**src/rtl/serial_borrow_skip_subtractor_pkg.sv**
```systemverilog
// serial_borrow_skip_subtractor_pkg: shared block width and FSM state encoding.
package serial_borrow_skip_subtractor_pkg;
    localparam int BLOCK_W = 4;
    typedef enum logic [1:0] {IDLE = 2'd0, RUN = 2'd1, DONE = 2'd2} state_t;
endpackage

```
**src/rtl/serial_borrow_skip_subtractor_block4.sv**
```systemverilog
// block4_borrow_skip_sub: 4-bit ripple subtract slice with a borrow-skip bypass.
module block4_borrow_skip_sub
    import serial_borrow_skip_subtractor_pkg::*;
(
    input  logic [BLOCK_W-1:0] a4,
    input  logic [BLOCK_W-1:0] b4,
    input  logic               borrow_in,
    output logic [BLOCK_W-1:0] d4,
    output logic               borrow_out,
    output logic               skipped
);
    logic [BLOCK_W:0]   br;
    logic [BLOCK_W-1:0] p;
    assign p = ~(a4 ^ b4);
    always_comb begin
        br[0] = borrow_in;
        for (int i = 0; i < BLOCK_W; i++) begin
            d4[i]    = a4[i] ^ b4[i] ^ br[i];
            br[i+1]  = (~a4[i] & b4[i]) | (p[i] & br[i]);
        end
    end
    // With a4 == b4 the slice computes -borrow_in, so forwarding borrow_in is exact.
    assign skipped    = &p;
    assign borrow_out = skipped ? borrow_in : br[BLOCK_W];
endmodule

```
**src/rtl/serial_borrow_skip_subtractor.sv**
```systemverilog
// serial_borrow_skip_subtractor: multi-cycle a - b - bin, one 4-bit borrow-skip block per clock.
module serial_borrow_skip_subtractor
    import serial_borrow_skip_subtractor_pkg::*;
#(
    parameter  int WIDTH = 16,
    localparam int NB    = WIDTH / BLOCK_W,
    localparam int CNT_W = $clog2(NB + 1)
) (
    input  logic             clk,
    input  logic             rst_n,
    input  logic             in_valid,
    output logic             in_ready,
    input  logic [WIDTH-1:0] a,
    input  logic [WIDTH-1:0] b,
    input  logic             bin,
    output logic             out_valid,
    input  logic             out_ready,
    output logic [WIDTH-1:0] diff,
    output logic             bout,
    output logic             zero,
    output logic             ovf,
    output logic [CNT_W-1:0] skip_cnt
);
    localparam int IDX_W = (NB > 1) ? $clog2(NB) : 1;

    state_t                         state_q, state_d;
    logic [NB-1:0][BLOCK_W-1:0]     a_q, a_d, b_q, b_d, diff_q, diff_d;
    logic [IDX_W-1:0]               idx_q, idx_d;
    logic                           borrow_q, borrow_d;
    logic                           bout_q, bout_d, zero_q, zero_d, ovf_q, ovf_d;
    logic [CNT_W-1:0]               skip_q, skip_d;
    logic [BLOCK_W-1:0]             blk_d;
    logic                           blk_bout, blk_skip, last;

    block4_borrow_skip_sub u_blk (
        .a4         (a_q[idx_q]),
        .b4         (b_q[idx_q]),
        .borrow_in  (borrow_q),
        .d4         (blk_d),
        .borrow_out (blk_bout),
        .skipped    (blk_skip)
    );

    assign last = (idx_q == IDX_W'(NB - 1));

    always_comb begin
        state_d  = state_q;
        a_d      = a_q;
        b_d      = b_q;
        idx_d    = idx_q;
        borrow_d = borrow_q;
        diff_d   = diff_q;
        bout_d   = bout_q;
        zero_d   = zero_q;
        ovf_d    = ovf_q;
        skip_d   = skip_q;
        case (state_q)
            IDLE: if (in_valid) begin
                a_d      = a;
                b_d      = b;
                borrow_d = bin;
                skip_d   = '0;
                idx_d    = '0;
                state_d  = RUN;
            end
            RUN: begin
                diff_d[idx_q] = blk_d;
                borrow_d      = blk_bout;
                skip_d        = skip_q + CNT_W'(blk_skip);
                idx_d         = idx_q + 1'b1;
                // Flags are taken from the result including the block written this edge.
                if (last) begin
                    idx_d   = '0;
                    state_d = DONE;
                    bout_d  = blk_bout;
                    zero_d  = (diff_d == '0);
                    ovf_d   = (a_q[NB-1][BLOCK_W-1] != b_q[NB-1][BLOCK_W-1]) &&
                              (diff_d[NB-1][BLOCK_W-1] != a_q[NB-1][BLOCK_W-1]);
                end
            end
            DONE: state_d = out_ready ? IDLE : DONE;
            default: state_d = IDLE;
        endcase
    end

    always_ff @(posedge clk or negedge rst_n) begin
        if (!rst_n) begin
            state_q  <= IDLE;
            a_q      <= '0;
            b_q      <= '0;
            idx_q    <= '0;
            borrow_q <= 1'b0;
            diff_q   <= '0;
            bout_q   <= 1'b0;
            zero_q   <= 1'b0;
            ovf_q    <= 1'b0;
            skip_q   <= '0;
        end else begin
            state_q  <= state_d;
            a_q      <= a_d;
            b_q      <= b_d;
            idx_q    <= idx_d;
            borrow_q <= borrow_d;
            diff_q   <= diff_d;
            bout_q   <= bout_d;
            zero_q   <= zero_d;
            ovf_q    <= ovf_d;
            skip_q   <= skip_d;
        end
    end

    assign in_ready  = (state_q == IDLE);
    assign out_valid = (state_q == DONE);
    assign diff      = diff_q;
    assign bout      = bout_q;
    assign zero      = zero_q;
    assign ovf       = ovf_q;
    assign skip_cnt  = skip_q;
endmodule

```
**config.mk**
```make
export PLATFORM = ihp-sg13g2
export DESIGN_NAME = serial_borrow_skip_subtractor
export DESIGN_NICKNAME = d
export VERILOG_FILES = /design/src/rtl/serial_borrow_skip_subtractor_pkg.sv /design/src/rtl/serial_borrow_skip_subtractor_block4.sv /design/src/rtl/serial_borrow_skip_subtractor.sv
export SDC_FILE = /design/constraint.sdc
export NUM_CORES = 1
export LEC_CHECK = 0
export BUFFER_PORTS_ARGS = -buffer_cell sg13g2_buf_4
export CELL_PAD_IN_SITES_DETAIL_PLACEMENT = 1
export CELL_PAD_IN_SITES_GLOBAL_PLACEMENT = 2
export CORE_AREA = 20 20 139 142
export DETAILED_ROUTE_END_ITERATION = 8
export DIE_AREA = 0 0 159 162
export PLACE_DENSITY_LB_ADDON = 0.1
export SYNTH_ARGS = -nofsm -noshare
export SYNTH_HDL_FRONTEND = slang
export SYNTH_SLANG_ARGS = --single-unit
```
**constraint.sdc**
```tcl
create_clock -name clk -period 1.8 [get_ports clk]
set_input_delay 0.36 -clock clk [delete_from_list [all_inputs] [get_ports clk]]
set_output_delay 0.36 -clock clk [all_outputs]
set_load 0.02 [all_outputs]
```
=== After elaboration in Yosys (flattened, before gate mapping) ===
Cells that the tools add are included.

* Output and inout port bits: 24
* Register bits after elaboration: 59

* Equal/unequal tests: 7
* Multiplexer cells: 19
* Add/sub/neg operators: 2
* Bitwise gates (word level): 26
* Reduce and logical (&&, ||, !) cells: 10
* $lt $le $gt $ge: 2

{| class="wikitable"
|+ Operator list
! kind !! number
|-
| 4-bit binary-select mux with 2-bit select || 2
|-
| 16-bit bitwise mux || 1
|-
| 16-bit logical NOT || 1
|-
| 4-bit 2-to-1 mux || 3
|-
| 2-bit 2-to-1 mux || 5
|-
| 1-bit bitwise AND || 8
|-
| 4-bit demux with 2-bit select || 1
|-
| 2-bit AND reduction || 4
|-
| 1-bit XOR || 8
|-
| 2-bit case mux with 3 select lines || 1
|-
| 3-bit case mux with 2 select lines || 1
|-
| 2-bit == test, second input constant || 2
|-
| 2-bit != test, second input constant || 2
|-
| 1-bit inverter || 4
|-
| 4-bit inverter || 1
|-
| 1-bit bitwise OR || 4
|-
| 2-bit case mux with 2 select lines || 1
|-
| 4-bit AND reduction || 1
|-
| 4-bit XOR || 1
|-
| 3-bit by 1-bit adder with 3-bit output || 1
|-
| 2-bit by 3-bit < comparator with 1-bit output, second input constant || 1
|-
| 3-bit 2-to-1 mux || 1
|-
| 2-bit by 1-bit adder with 2-bit output, second input constant || 1
|-
| 2-bit by 1-bit == test with 1-bit output, second input constant || 1
|-
| 7 further kinds || 10
|}

=== Logic depth before layout (Yosys ltp) ===
Gate-level depths: netlist of the first run.

* Depth after elaboration: 14
* Depth in mapped cells: 9
* Gate-level depth less buffers: 7

=== By module ===
Synthesis of the first run repeated with hierarchy kept, for this count alone.

* Cell total of the unflattened synthesis: 226
* Area, all modules: 5254.2 um^2

{| class="wikitable"
|+ By module, submodules not included
! module !! instances !! area each (um^2) !! sequential area each (um^2) !! cells an instance
|-
| serial_borrow_skip_subtractor || 1 || 4991.1 || 2890.3 || 202
|-
| block4_borrow_skip_sub || 1 || 263.1 || 0.0 || 24
|}

=== Least setup slack after synthesis of the first run ===
OpenSTA, ideal clock, no wires.

* Kind: reg2reg
* Start point: reg idx_q[1]
* End point: reg zero_q, in the netlist zero
* Period minus slack after synthesis: 1.465 ns
* Stages on the path, launching flop included: 8
* Setup slack: 0.335 ns
* Data arrival time: 1.348 ns
* Required time: 1.683 ns
* Library setup time: 0.117 ns
* Path through: dfrbpq_1 -> buf_16 -> mux4_1 -> xor2_1 -> xnor2_1 -> or4_1 -> a221oi_1 -> a21o_1

* Longest elaborated chain between the ends: 13
* Elaborated cells on any way between the ends: 35

{| class="wikitable"
|+ Ends and longest elaborated chain
! what !! RTL line !! text
|-
| start: declaration || serial_borrow_skip_subtractor.sv:28 || <nowiki>logic [IDX_W-1:0] idx_q, idx_d;</nowiki>
|-
| start signal: assignment || serial_borrow_skip_subtractor.sv:102 || <nowiki>idx_q <= idx_d;</nowiki>
|-
| 4-bit binary-select mux with 2-bit select, on equally long branches || serial_borrow_skip_subtractor.sv:36, serial_borrow_skip_subtractor.sv:37 ||
|-
| 4-bit 2-to-1 mux, on equally long branches || serial_borrow_skip_subtractor.sv:36, serial_borrow_skip_subtractor.sv:37 ||
|-
| 4-bit XOR || serial_borrow_skip_subtractor_block4.sv:14 || <nowiki>assign p = ~(a4 ^ b4);</nowiki>
|-
| 4-bit inverter || serial_borrow_skip_subtractor_block4.sv:14 ||
|-
| 1-bit bitwise AND || serial_borrow_skip_subtractor_block4.sv:19 || <nowiki>br[i+1] = (~a4[i] & b4[i]) | (p[i] & br[i]);</nowiki>
|-
| 1-bit bitwise OR || serial_borrow_skip_subtractor_block4.sv:19 ||
|-
| 1-bit bitwise AND || serial_borrow_skip_subtractor_block4.sv:19 ||
|-
| 1-bit bitwise OR || serial_borrow_skip_subtractor_block4.sv:19 ||
|-
| 1-bit bitwise AND || serial_borrow_skip_subtractor_block4.sv:19 ||
|-
| 1-bit bitwise OR || serial_borrow_skip_subtractor_block4.sv:19 ||
|-
| 1-bit XOR || serial_borrow_skip_subtractor_block4.sv:18 || <nowiki>d4[i] = a4[i] ^ b4[i] ^ br[i];</nowiki>
|-
| 16-bit bitwise mux || serial_borrow_skip_subtractor.sv:67 || <nowiki>diff_d[idx_q] = blk_d;</nowiki>
|-
| 16-bit logical NOT || serial_borrow_skip_subtractor.sv:76 || <nowiki>zero_d = (diff_d == '0);</nowiki>
|-
| end signal: assignment || serial_borrow_skip_subtractor.sv:106 || <nowiki>zero_q <= zero_d;</nowiki>
|-
| end: declaration || serial_borrow_skip_subtractor.sv:30 || <nowiki>logic bout_q, bout_d, zero_q, zero_d, ovf_q, ovf_d;</nowiki>
|}

Parallel ways exist; a longest one is shown, timed or not. The select of a mux whose other input is x is not followed.
A chain may end at the register's enable or synchronous reset.

=== Worst setup path in the final report of the first run ===
Same ends and word-level chain as after synthesis.

==> results.ini, run 1 <==
[run_status]
status = complete, but fails checks
violations = max-fanout violations

[worst_setup_path]
endpoint_kind = register
arrival_ns = 1.86
worstReg2RegStart = idx_q[1]$_DFFE_PN0P_
cp_data_required_time_ns = 2.01
slowest_stage = mux4_1
path_class = reg2reg
crit_path_cell_trace = buf_8, mux4_1, nand2b_1, nand4_1, nor3_2, nor2_1, a221oi_1, a21o_1
r2r_setup_slack_ns = 0.15
reg2reg_to = zero$_DFFE_PN0P_
crit_path_start_kind = register
cp_max_fo = 5
r2r_cells = 8
slowest_delay_ns = 0.29

[final_layout]
layout_commonest_cell = buf_4
syn_to_final_growth_pct = 25.3
mostFrequentLayoutCells = buf_4, dfrbpq_1, mux2_1, buf_1, nand2_1
n_fill_cell = 882
nNetsFinal = 385
diodes = 0
drive_above_1_share_pct = 25.6

[sta]
drv_fanout = 1
setup_viol = 0
relSlewSlack_pct = 85.1
holdWs_ns = 0.218
slew_violations = 0
rsz0062_at_grt = false
fin_skew_ns = 0.00982
finalHoldViolCount = 0
period_needed_ns = 1.65
fin_crit_sh_pct = 91.6
fmax_ghz = 0.606
worst_slew_pin_slew_ns = 0.373
tns_ns = 0

[hold_path]
min_to = a_q[6]$_DFFE_PN0P_
hp-start = a[6]
hold_depth = 2
hp-class = in2reg

[global_routing]
grt_use_total_pct = 5.82
antenna_found_initial = 0
grt_pass1_vias = 2539
overflow = 0
grt_pass1_wl_mm = 16.8
grt_max_degree = 17

[routing]
routed_wl_mm = 10.5
antenna_left = 0
drc_errors = 0
vias_per_cell = 6.24
wl_per_cell_um = 30.0
first_pass_iters = 4
drt-initial-drc-count = 47
num_vias = 2191

[clock_tree]
cts_htree_levels = 4
clk-insertion-delay-late_ns = 0.33
cts.sinks = 59
cts_tree = done
cts_buffers = 17
cts-root-buf = buf_4
hold_buffers = 0
clockBufferDepth = 2
cts.clk_slew.worst_paths_ns = 0.03

[placement]
gp_congestion = 0.510
hpwl_mm = 8.23
io_buffers = 60

[yosys]
synth-seq-cells = 59
synth_area_leader_cell = dfrbpq_1
synth_area_sq_um = 5430
avgSynthCellArea_sq_um = 21.5
synth_area_leaders = dfrbpq_1, mux2_1, mux4_1
yosysSeqAreaShare_pct = 53.3
ys.flop_type = dfrbpq_1
yosys_warnings = 1
synthCells = 252
synth_nets = 289
synth_top_area_share_pct = 53.3
synth_cell_types = 32

[floorplan]
dieArea_sq_um = 25800
initial_core_util_pct = 39.0
pin_count = 61
die_width_um = 159
tap_cells = 0
placementRows = 31
core_sq_um = 13900
fp.dieH_um = 162

[job]
cap_violations = 0

[stage by stage]
stage	setup WS, ns	instances	area, sq um	utilization (%)
after global placement	0.0687	326	6350	45.7
after CTS	0.0398	348	6770	48.7
final	0.151	351	6790	48.9
after global routing	0.0470	351	6790	48.9
after detailed placement	0.0116	326	6350	45.7
after floorplan	0.335	252	5430	-
[how the worst max path moves through the flow]
stage,start,endpoint,cells past startpoint
3_5_place_dp,idx_q[0]$_DFFE_PN0P_,zero$_DFFE_PN0P_,8
2_1_floorplan,idx_q[1]$_DFFE_PN0P_,zero$_DFFE_PN0P_,7
4_1_cts,idx_q[1]$_DFFE_PN0P_,zero$_DFFE_PN0P_,8
3_3_place_gp,idx_q[0]$_DFFE_PN0P_,zero$_DFFE_PN0P_,8
6_report,idx_q[1]$_DFFE_PN0P_,zero$_DFFE_PN0P_,8
5_1_grt,idx_q[1]$_DFFE_PN0P_,zero$_DFFE_PN0P_,7
[final cells by class]
| cell class | instances | area, sq um | area share [%] |
|---|---|---|---|
| sequential | 59 | 2890 | 42.6 |
| multi-input combinational | 173 | 2340 | 34.4 |
| inverter | 11 | 59.9 | 0.881 |
| clock buffer | 17 | 392 | 5.77 |
| clock inverter | 5 | 27.2 | 0.401 |
| timing repair buffer | 86 | 1080 | 15.9 |
[metal layers]
layer,track usage (%),wire [um],up-vias
Metal2,13.9,5540,1027
Metal1,-,-,1147
Metal4,0.0536,97,0
Metal3,9.80,4890,17
Metal5,0,0,-
[Yosys cell counts (2+ instances only)]
master    instances
dfrbpq_1         59
mux2_1           52
nand2_1          18
o21ai_1          17
nor2_1           14
nand2b_1         12
inv_1            11
mux4_1            8
nor2b_1           7
buf_1             6
a21oi_1           5
nand3_1           5
nor3_1            4
a21o_1            3
a22oi_1           3
and2_1            3
a221oi_1          2
and3_1            2
buf_8             2
nand4_1           2
nor2b_2           2
nor4_1            2
nor4_2            2
xnor2_1           2
xor2_1            2
[sequential cells by signal (all words and copies together) (netlist names)]
signal / cells
ovf: 1
idx_q: 2
a_q: 16
b_q: 16
zero: 1
borrow_q: 1
state_q: 2
diff: 16
skip_cnt: 3
bout: 1
[worst max-delay path, delay by kind of cell, from the launching register on]
family / cells / cell delay (ns)
AOI/OAI and AO/OA: 2 / 0.38
muxes: 1 / 0.29
DFF: 1 / 0.22
buffers and inverters: 1 / 0.10
and+or+nand+nor: 4 / 0.54
[what timing repair did]
action,in CTS,in global routing
resized for setup,1,1
pin swaps,0,1
endpoints found under the setup margin,1,2
setup buffers,0,3
hold endpoints to repair,0,0
[logic make-up (layout without fill, tap and decap cells)]
kind of cell	Yosys count	count (layout)	synth area share [%]
simple gates	78	78	13.2
mux	60	60	23.0
flops	59	59	53.3
compound gates	31	31	5.78
buf+inv	20	119	3.61
xor+xnor	4	4	1.07
Power of run 1 is not shown: default switching activity piles up to over one toggle a cycle in this logic, so the estimate is an artifact.
==> inputs of run 2 (changes only) <==
PLACE_DENSITY_LB_ADDON = 0.25   (was 0.1)
==> run 2 against run 1 <==
  * Clock skew shrank 0.0039 ns
  * The run still ends with max-fanout violations unresolved
  * Via count shrank 1.2%
  * Sequential share of layout area shrank 0.16 points
  * Final cell count grew 0.85%
  * Maximum frequency shrank 0.80%
  * Count of clock-buffer cells in the layout is the same
  * Critical path depth is the same
==> results.ini, run 2 (synthesized netlist as in run 1, its figures left out) <==
[sta]
drv_fanout = 1  ; unchanged
slew_violations = 0  ; unchanged
rsz0062_at_grt = false
setup_viol = 0  ; unchanged
layout_setup_ws_ns = 0.138  ; -0.0134 ns
period_needed_ns = 1.66  ; +0.0134 ns
finalHoldViolCount = 0  ; unchanged
fin_crit_sh_pct = 92.4  ; +0.74 points
holdWs_ns = 0.216  ; -0.00164 ns
relSlewSlack_pct = 85.4  ; +0.31 points
tns_ns = 0  ; unchanged
worst_slew_pin_slew_ns = 0.365  ; -0.00781 ns
fin_skew_ns = 0.00588  ; -0.00394 ns
fmax_ghz = 0.602  ; -0.80%

[global_routing]
antenna_found_initial = 0  ; unchanged
grt_use_total_pct = 6.00  ; +0.18 points
grt_pass1_wl_mm = 16.9  ; +0.51%
overflow = 0  ; unchanged
grt_max_degree = 17  ; unchanged
grt_pass1_vias = 2449  ; -3.5%

[floorplan]
initial_core_util_pct = 39.0  ; unchanged
core_sq_um = 13900  ; unchanged
tap_cells = 0  ; unchanged
pin_count = 61  ; unchanged
fp.dieH_um = 162  ; unchanged
die_width_um = 159  ; unchanged
placementRows = 31  ; unchanged
dieArea_sq_um = 25800  ; unchanged

[clock_tree]
clk-insertion-delay-late_ns = 0.34  ; about the same
cts_buffers = 17  ; unchanged
cts_htree_levels = 4  ; unchanged
cts_tree = done
cts.clk_slew.worst_paths_ns = 0.03  ; about the same
clockBufferDepth = 2  ; unchanged
cts.sinks = 59  ; unchanged
cts-root-buf = buf_4

[worst_setup_path]
crit_path_start_kind = register
crit_path_cell_trace = buf_2, mux4_1, xor2_1, buf_2, and2_1, nor4_2, mux2_1, o21ai_1
slowest_stage = dfrbpq_1
cp_max_fo = 7  ; +2
cp_common_cell = buf_2
cp_data_required_time_ns = 2.01  ; about the same
slowest_delay_ns = 0.30  ; about the same
endpoint_kind = register
path_class = reg2reg
arrival_ns = 1.87  ; about the same

[final_layout]
syn_to_final_growth_pct = 25.6
multi_input_area_sq_um = 2340  ; unchanged
n_fill_cell = 874  ; -0.91%
nNetsFinal = 388  ; +0.78%
seq_area_sq_um = 2890  ; -0.13%
drive_above_1_share_pct = 24.6  ; -1.1 points
diodes = 0  ; unchanged
final_area_sq_um = 6810  ; +0.24%
layout_commonest_cell = buf_4
mostFrequentLayoutCells = buf_4, dfrbpq_1, mux2_1, buf_1, nand2_1

[routing]
routed_wl_mm = 10.7  ; +1.1%
num_vias = 2164  ; -1.2%
drc_errors = 0  ; unchanged
first_pass_iters = 4  ; unchanged
drt-initial-drc-count = 92  ; +96%
antenna_left = 0  ; unchanged
vias_per_cell = 6.11  ; -2.1%
wl_per_cell_um = 30.1  ; +0.29%

[placement]
hpwl_mm = 8.40  ; +2.1%
gp_congestion = 0.506  ; -0.78%
placed_cell_area_sq_um = 6370  ; +0.40%
io_buffers = 60  ; unchanged
dp_worst_setup_slack_ns = 0.0601  ; +0.0484 ns

[job]
cap_violations = 0  ; unchanged

[hold_path]
hp-class = in2reg

[run_status]
violations = max-fanout violations
status = complete, but fails checks

## run 2: cell count changes in the layout (fill, tap and decap cells not counted)
| cell | delta |
|---|---|
| buf_1 | +4 |
| dfrbpq_1 | +2 |
| dfrbpq_2 | -2 |
| buf_2 | -1 |
## run 2: metrics by stage
step / utilization [%] / std cells
6_report: 49.0 / 354
5_1_grt: 49.0 / 354
4_1_cts: 48.9 / 352
3_5_place_dp: 45.9 / 330
3_3_place_gp: 45.9 / 330
2_1_floorplan: - / 252
## run 2: area by class of cell
type,count,share of cell area [%]
inverter,11,0.879
timing repair buffer,89,16.2
clock inverter,5,0.400
sequential,59,42.4
multi-input combinational,173,34.3
clock buffer,17,5.75
## run 2: worst paths after layout
kind	from	to	slack [ns]	depth (start not counted)
min reg2reg	bout$_DFFE_PN0P_	bout$_DFFE_PN0P_	0.29	2
min in group asynchronous	rst_n	a_q[11]$_DFFE_PN0P_	0.23	1
max	idx_q[0]$_DFFE_PN0P_	ovf$_DFFE_PN0P_	0.14	8
max in group asynchronous	rst_n	b_q[10]$_DFFE_PN0P_	1.08	3
min	b[1]	b_q[1]$_DFFE_PN0P_	0.22	2
max reg2reg	idx_q[0]$_DFFE_PN0P_	ovf$_DFFE_PN0P_	0.14	8
## run 2: timing repair
action	in CTS	in global routing
hold buffers	0	0
resized for setup	0	1
setup endpoints to repair	0	3
setup buffers	0	2
## run 2: per-layer routing
metal	up-vias	wire [um]	track usage [%]
Metal1	1161	-	-
Metal2	985	5610	14.8
Metal3	18	4970	9.85
Metal4	0	72	0
Metal5	-	0	0
## run 2: critical path: cells and delay by family, from the launching register on
family / cells / cell delay, ns
xor+xnor: 1 / 0.14
flops: 1 / 0.30
buf+inv: 2 / 0.30
compound gates: 1 / 0.07
mux: 2 / 0.39
simple gates: 2 / 0.33
Power of run 2 is left out for the same reason.
==> inputs of run 3 (changes only) <==
CORE_AREA = 20 20 135 138   (was 20 20 139 142)
DIE_AREA = 0 0 155 158   (was 0 0 159 162)
clock period = 2.05 ns   (was 1.8 ns; I/O delays follow)
==> run 3 against run 2 <==
  * The flow still finishes with violations (max-fanout violations)
  * Die area down 4.9%
  * Register-to-register slack improved by 0.08 ns
  * Maximum frequency is 9.3% lower
  * Worst hold slack improved by 0.047 ns
  * Final cell count decreased by 1.1%
  * Sequential cell count is the same
  * Routed wire length shrank 2.5%
  * Global-route usage grew 0.16 points
  * Final area is 0.64% lower
  * Utilization rose by 3.0 points
  * Highest routed layer unchanged
==> results.ini, run 3 (synthesized netlist as in run 1, its figures left out) <==
[floorplan]
dieArea_sq_um = 24500  ; -4.9%
placementRows = 30  ; -3.2%
die_width_um = 155  ; -2.5%
pin_count = 61  ; unchanged
tap_cells = 0  ; unchanged
initial_core_util_pct = 41.7  ; +2.7 points
core_sq_um = 13000  ; -6.4%
fp.dieH_um = 158  ; -2.5%

[worst_setup_path]
endpoint = skip_cnt[2]$_DFFE_PN0P_
cp_num_buf_inv = 1  ; -1
endpoint_kind = register
cp_max_fo = 8  ; +1
crit_path_start_kind = register
path_delay_family = simple AND/OR/NAND/NOR gates
r2r_cells = 8  ; unchanged
r2r_setup_slack_ns = 0.22  ; +0.08 ns
reg2reg_to = skip_cnt[2]$_DFFE_PN0P_
cp.depth = 8  ; unchanged
path_class = reg2reg
slowest_delay_ns = 0.38  ; +0.08 ns
crit_path_cell_trace = buf_1, mux4_1, nor2b_1, or2_1, nor3_1, and3_1, nand2_1, mux2_1
slowest_stage = dfrbpq_1
cp_data_required_time_ns = 2.26  ; +0.25 ns
arrival_ns = 2.04  ; +0.17 ns
crit_start = idx_q[1]$_DFFE_PN0P_
worstReg2RegStart = idx_q[1]$_DFFE_PN0P_

[sta]
tns_ns = 0  ; unchanged
slew_violations = 0  ; unchanged
rsz0062_at_grt = false
relSlewSlack_pct = 86.1  ; +0.62 points
setup_viol = 0  ; unchanged
drv_fanout = 1  ; unchanged
worst_slew_pin_slew_ns = 0.350  ; -0.0156 ns
fin_skew_ns = 0.00918  ; +0.00329 ns
period_needed_ns = 1.83  ; +0.171 ns
finalHoldViolCount = 0  ; unchanged
fmax_ghz = 0.545  ; -9.3%
fin_crit_sh_pct = 89.4  ; -2.9 points

[routing]
antenna_left = 0  ; unchanged
wl_per_cell_um = 29.7  ; -1.4%
wl_metal3_mm = 4.84  ; -2.6%
routed_wl_mm = 10.4  ; -2.5%
wl_metal4_um = 148  ; +110%
drt-initial-drc-count = 54  ; -41%
num_vias = 2164  ; unchanged
first_pass_iters = 4  ; unchanged
wl_metal2_mm = 5.39  ; -3.8%
drc_errors = 0  ; unchanged
vias_per_cell = 6.18  ; +1.1%

[job]
cap_violations = 0  ; unchanged

[final_layout]
layout_commonest_cell = buf_4
syn_to_final_growth_pct = 24.7
drive_above_1_share_pct = 24.0  ; -0.58 points
diodes = 0  ; unchanged
mostFrequentLayoutCells = buf_4, dfrbpq_1, mux2_1, buf_1, nand2_1
nNetsFinal = 384  ; -1.0%

[clock_tree]
cts_buffers = 17  ; unchanged
hold_buffers = 0  ; unchanged
cts_htree_levels = 4  ; unchanged
cts-root-buf = buf_4
cts.clk_slew.worst_paths_ns = 0.03  ; about the same
clk-insertion-delay-late_ns = 0.34  ; about the same
postCtsSetupBuffers = 0  ; unchanged
cts_tree = done
cts_resized = 0  ; unchanged
cts.sinks = 59  ; unchanged
clockBufferDepth = 2  ; unchanged

[placement]
gp_congestion = 0.511  ; +0.91%
io_buffers = 60  ; unchanged
hpwl_mm = 8.16  ; -2.8%

[run_status]
status = complete, but fails checks
violations = max-fanout violations

[global_routing]
overflow = 0  ; unchanged
grt_pass1_vias = 2509  ; +2.4%
grt_pass1_wl_mm = 16.3  ; -3.5%
antenna_found_initial = 0  ; unchanged
grt_max_degree = 17  ; unchanged
grt_use_total_pct = 6.16  ; +0.16 points

[hold_path]
hp-class = in2reg

[run 3: changes by cell type in the layout (fill, tap and decap cells not counted)]
cell   delta
buf_2     -3
buf_1     -1
buf_8     -1
buf_4     +1
[run 3: worst min path at each step]
stage | start | to | slack, ns | depth (start not counted)
CTS | a[0] | a_q[0]$_DFFE_PN0P_ | 0.25 | 2
global route | a[0] | a_q[0]$_DFFE_PN0P_ | 0.22 | 2
finish | a[0] | a_q[0]$_DFFE_PN0P_ | 0.26 | 2
global placement | diff[15]$_DFFE_PN0P_ | diff[15]$_DFFE_PN0P_ | 0.28 | 2
detailed placement | diff[15]$_DFFE_PN0P_ | diff[15]$_DFFE_PN0P_ | 0.29 | 2
floorplan | b_q[11]$_DFFE_PN0P_ | b_q[11]$_DFFE_PN0P_ | 0.30 | 1
[run 3: per-layer routing]
layer   track usage, %  up-vias  share of wire, %
Metal4               0        0               1.4
Metal3            10.1       19                47
Metal1               -     1147                 -
Metal5               0        -                 0
Metal2            15.1      998                52
[run 3: area by class of cell]
class	instances	area, sq um
Clock buffer	17	392
Sequential cell	59	2890
Multi-Input combinational cell	173	2340
Inverter	11	59.9
Clock inverter	5	27.2
Timing Repair Buffer	85	1060
Fill cell	799	6240
[run 3: metrics by stage]
| step | worst slack [ns] | utilization [%] | instances | area (sq um) | hold WS [ns] |
|---|---|---|---|---|---|
| CTS | 0.191 | 52.0 | 350 | 6770 | 0.249 |
| detailed placement | 0.199 | 48.8 | 328 | 6350 | 0.285 |
| global route | 0.0614 | 52.0 | 350 | 6770 | 0.220 |
| global placement | 0.308 | 48.8 | 328 | 6350 | 0.276 |
| finish | 0.217 | 52.0 | 350 | 6770 | 0.263 |
| floorplan | 0.585 | - | 252 | 5430 | 0.299 |
Power of run 3 is left out for the same reason.
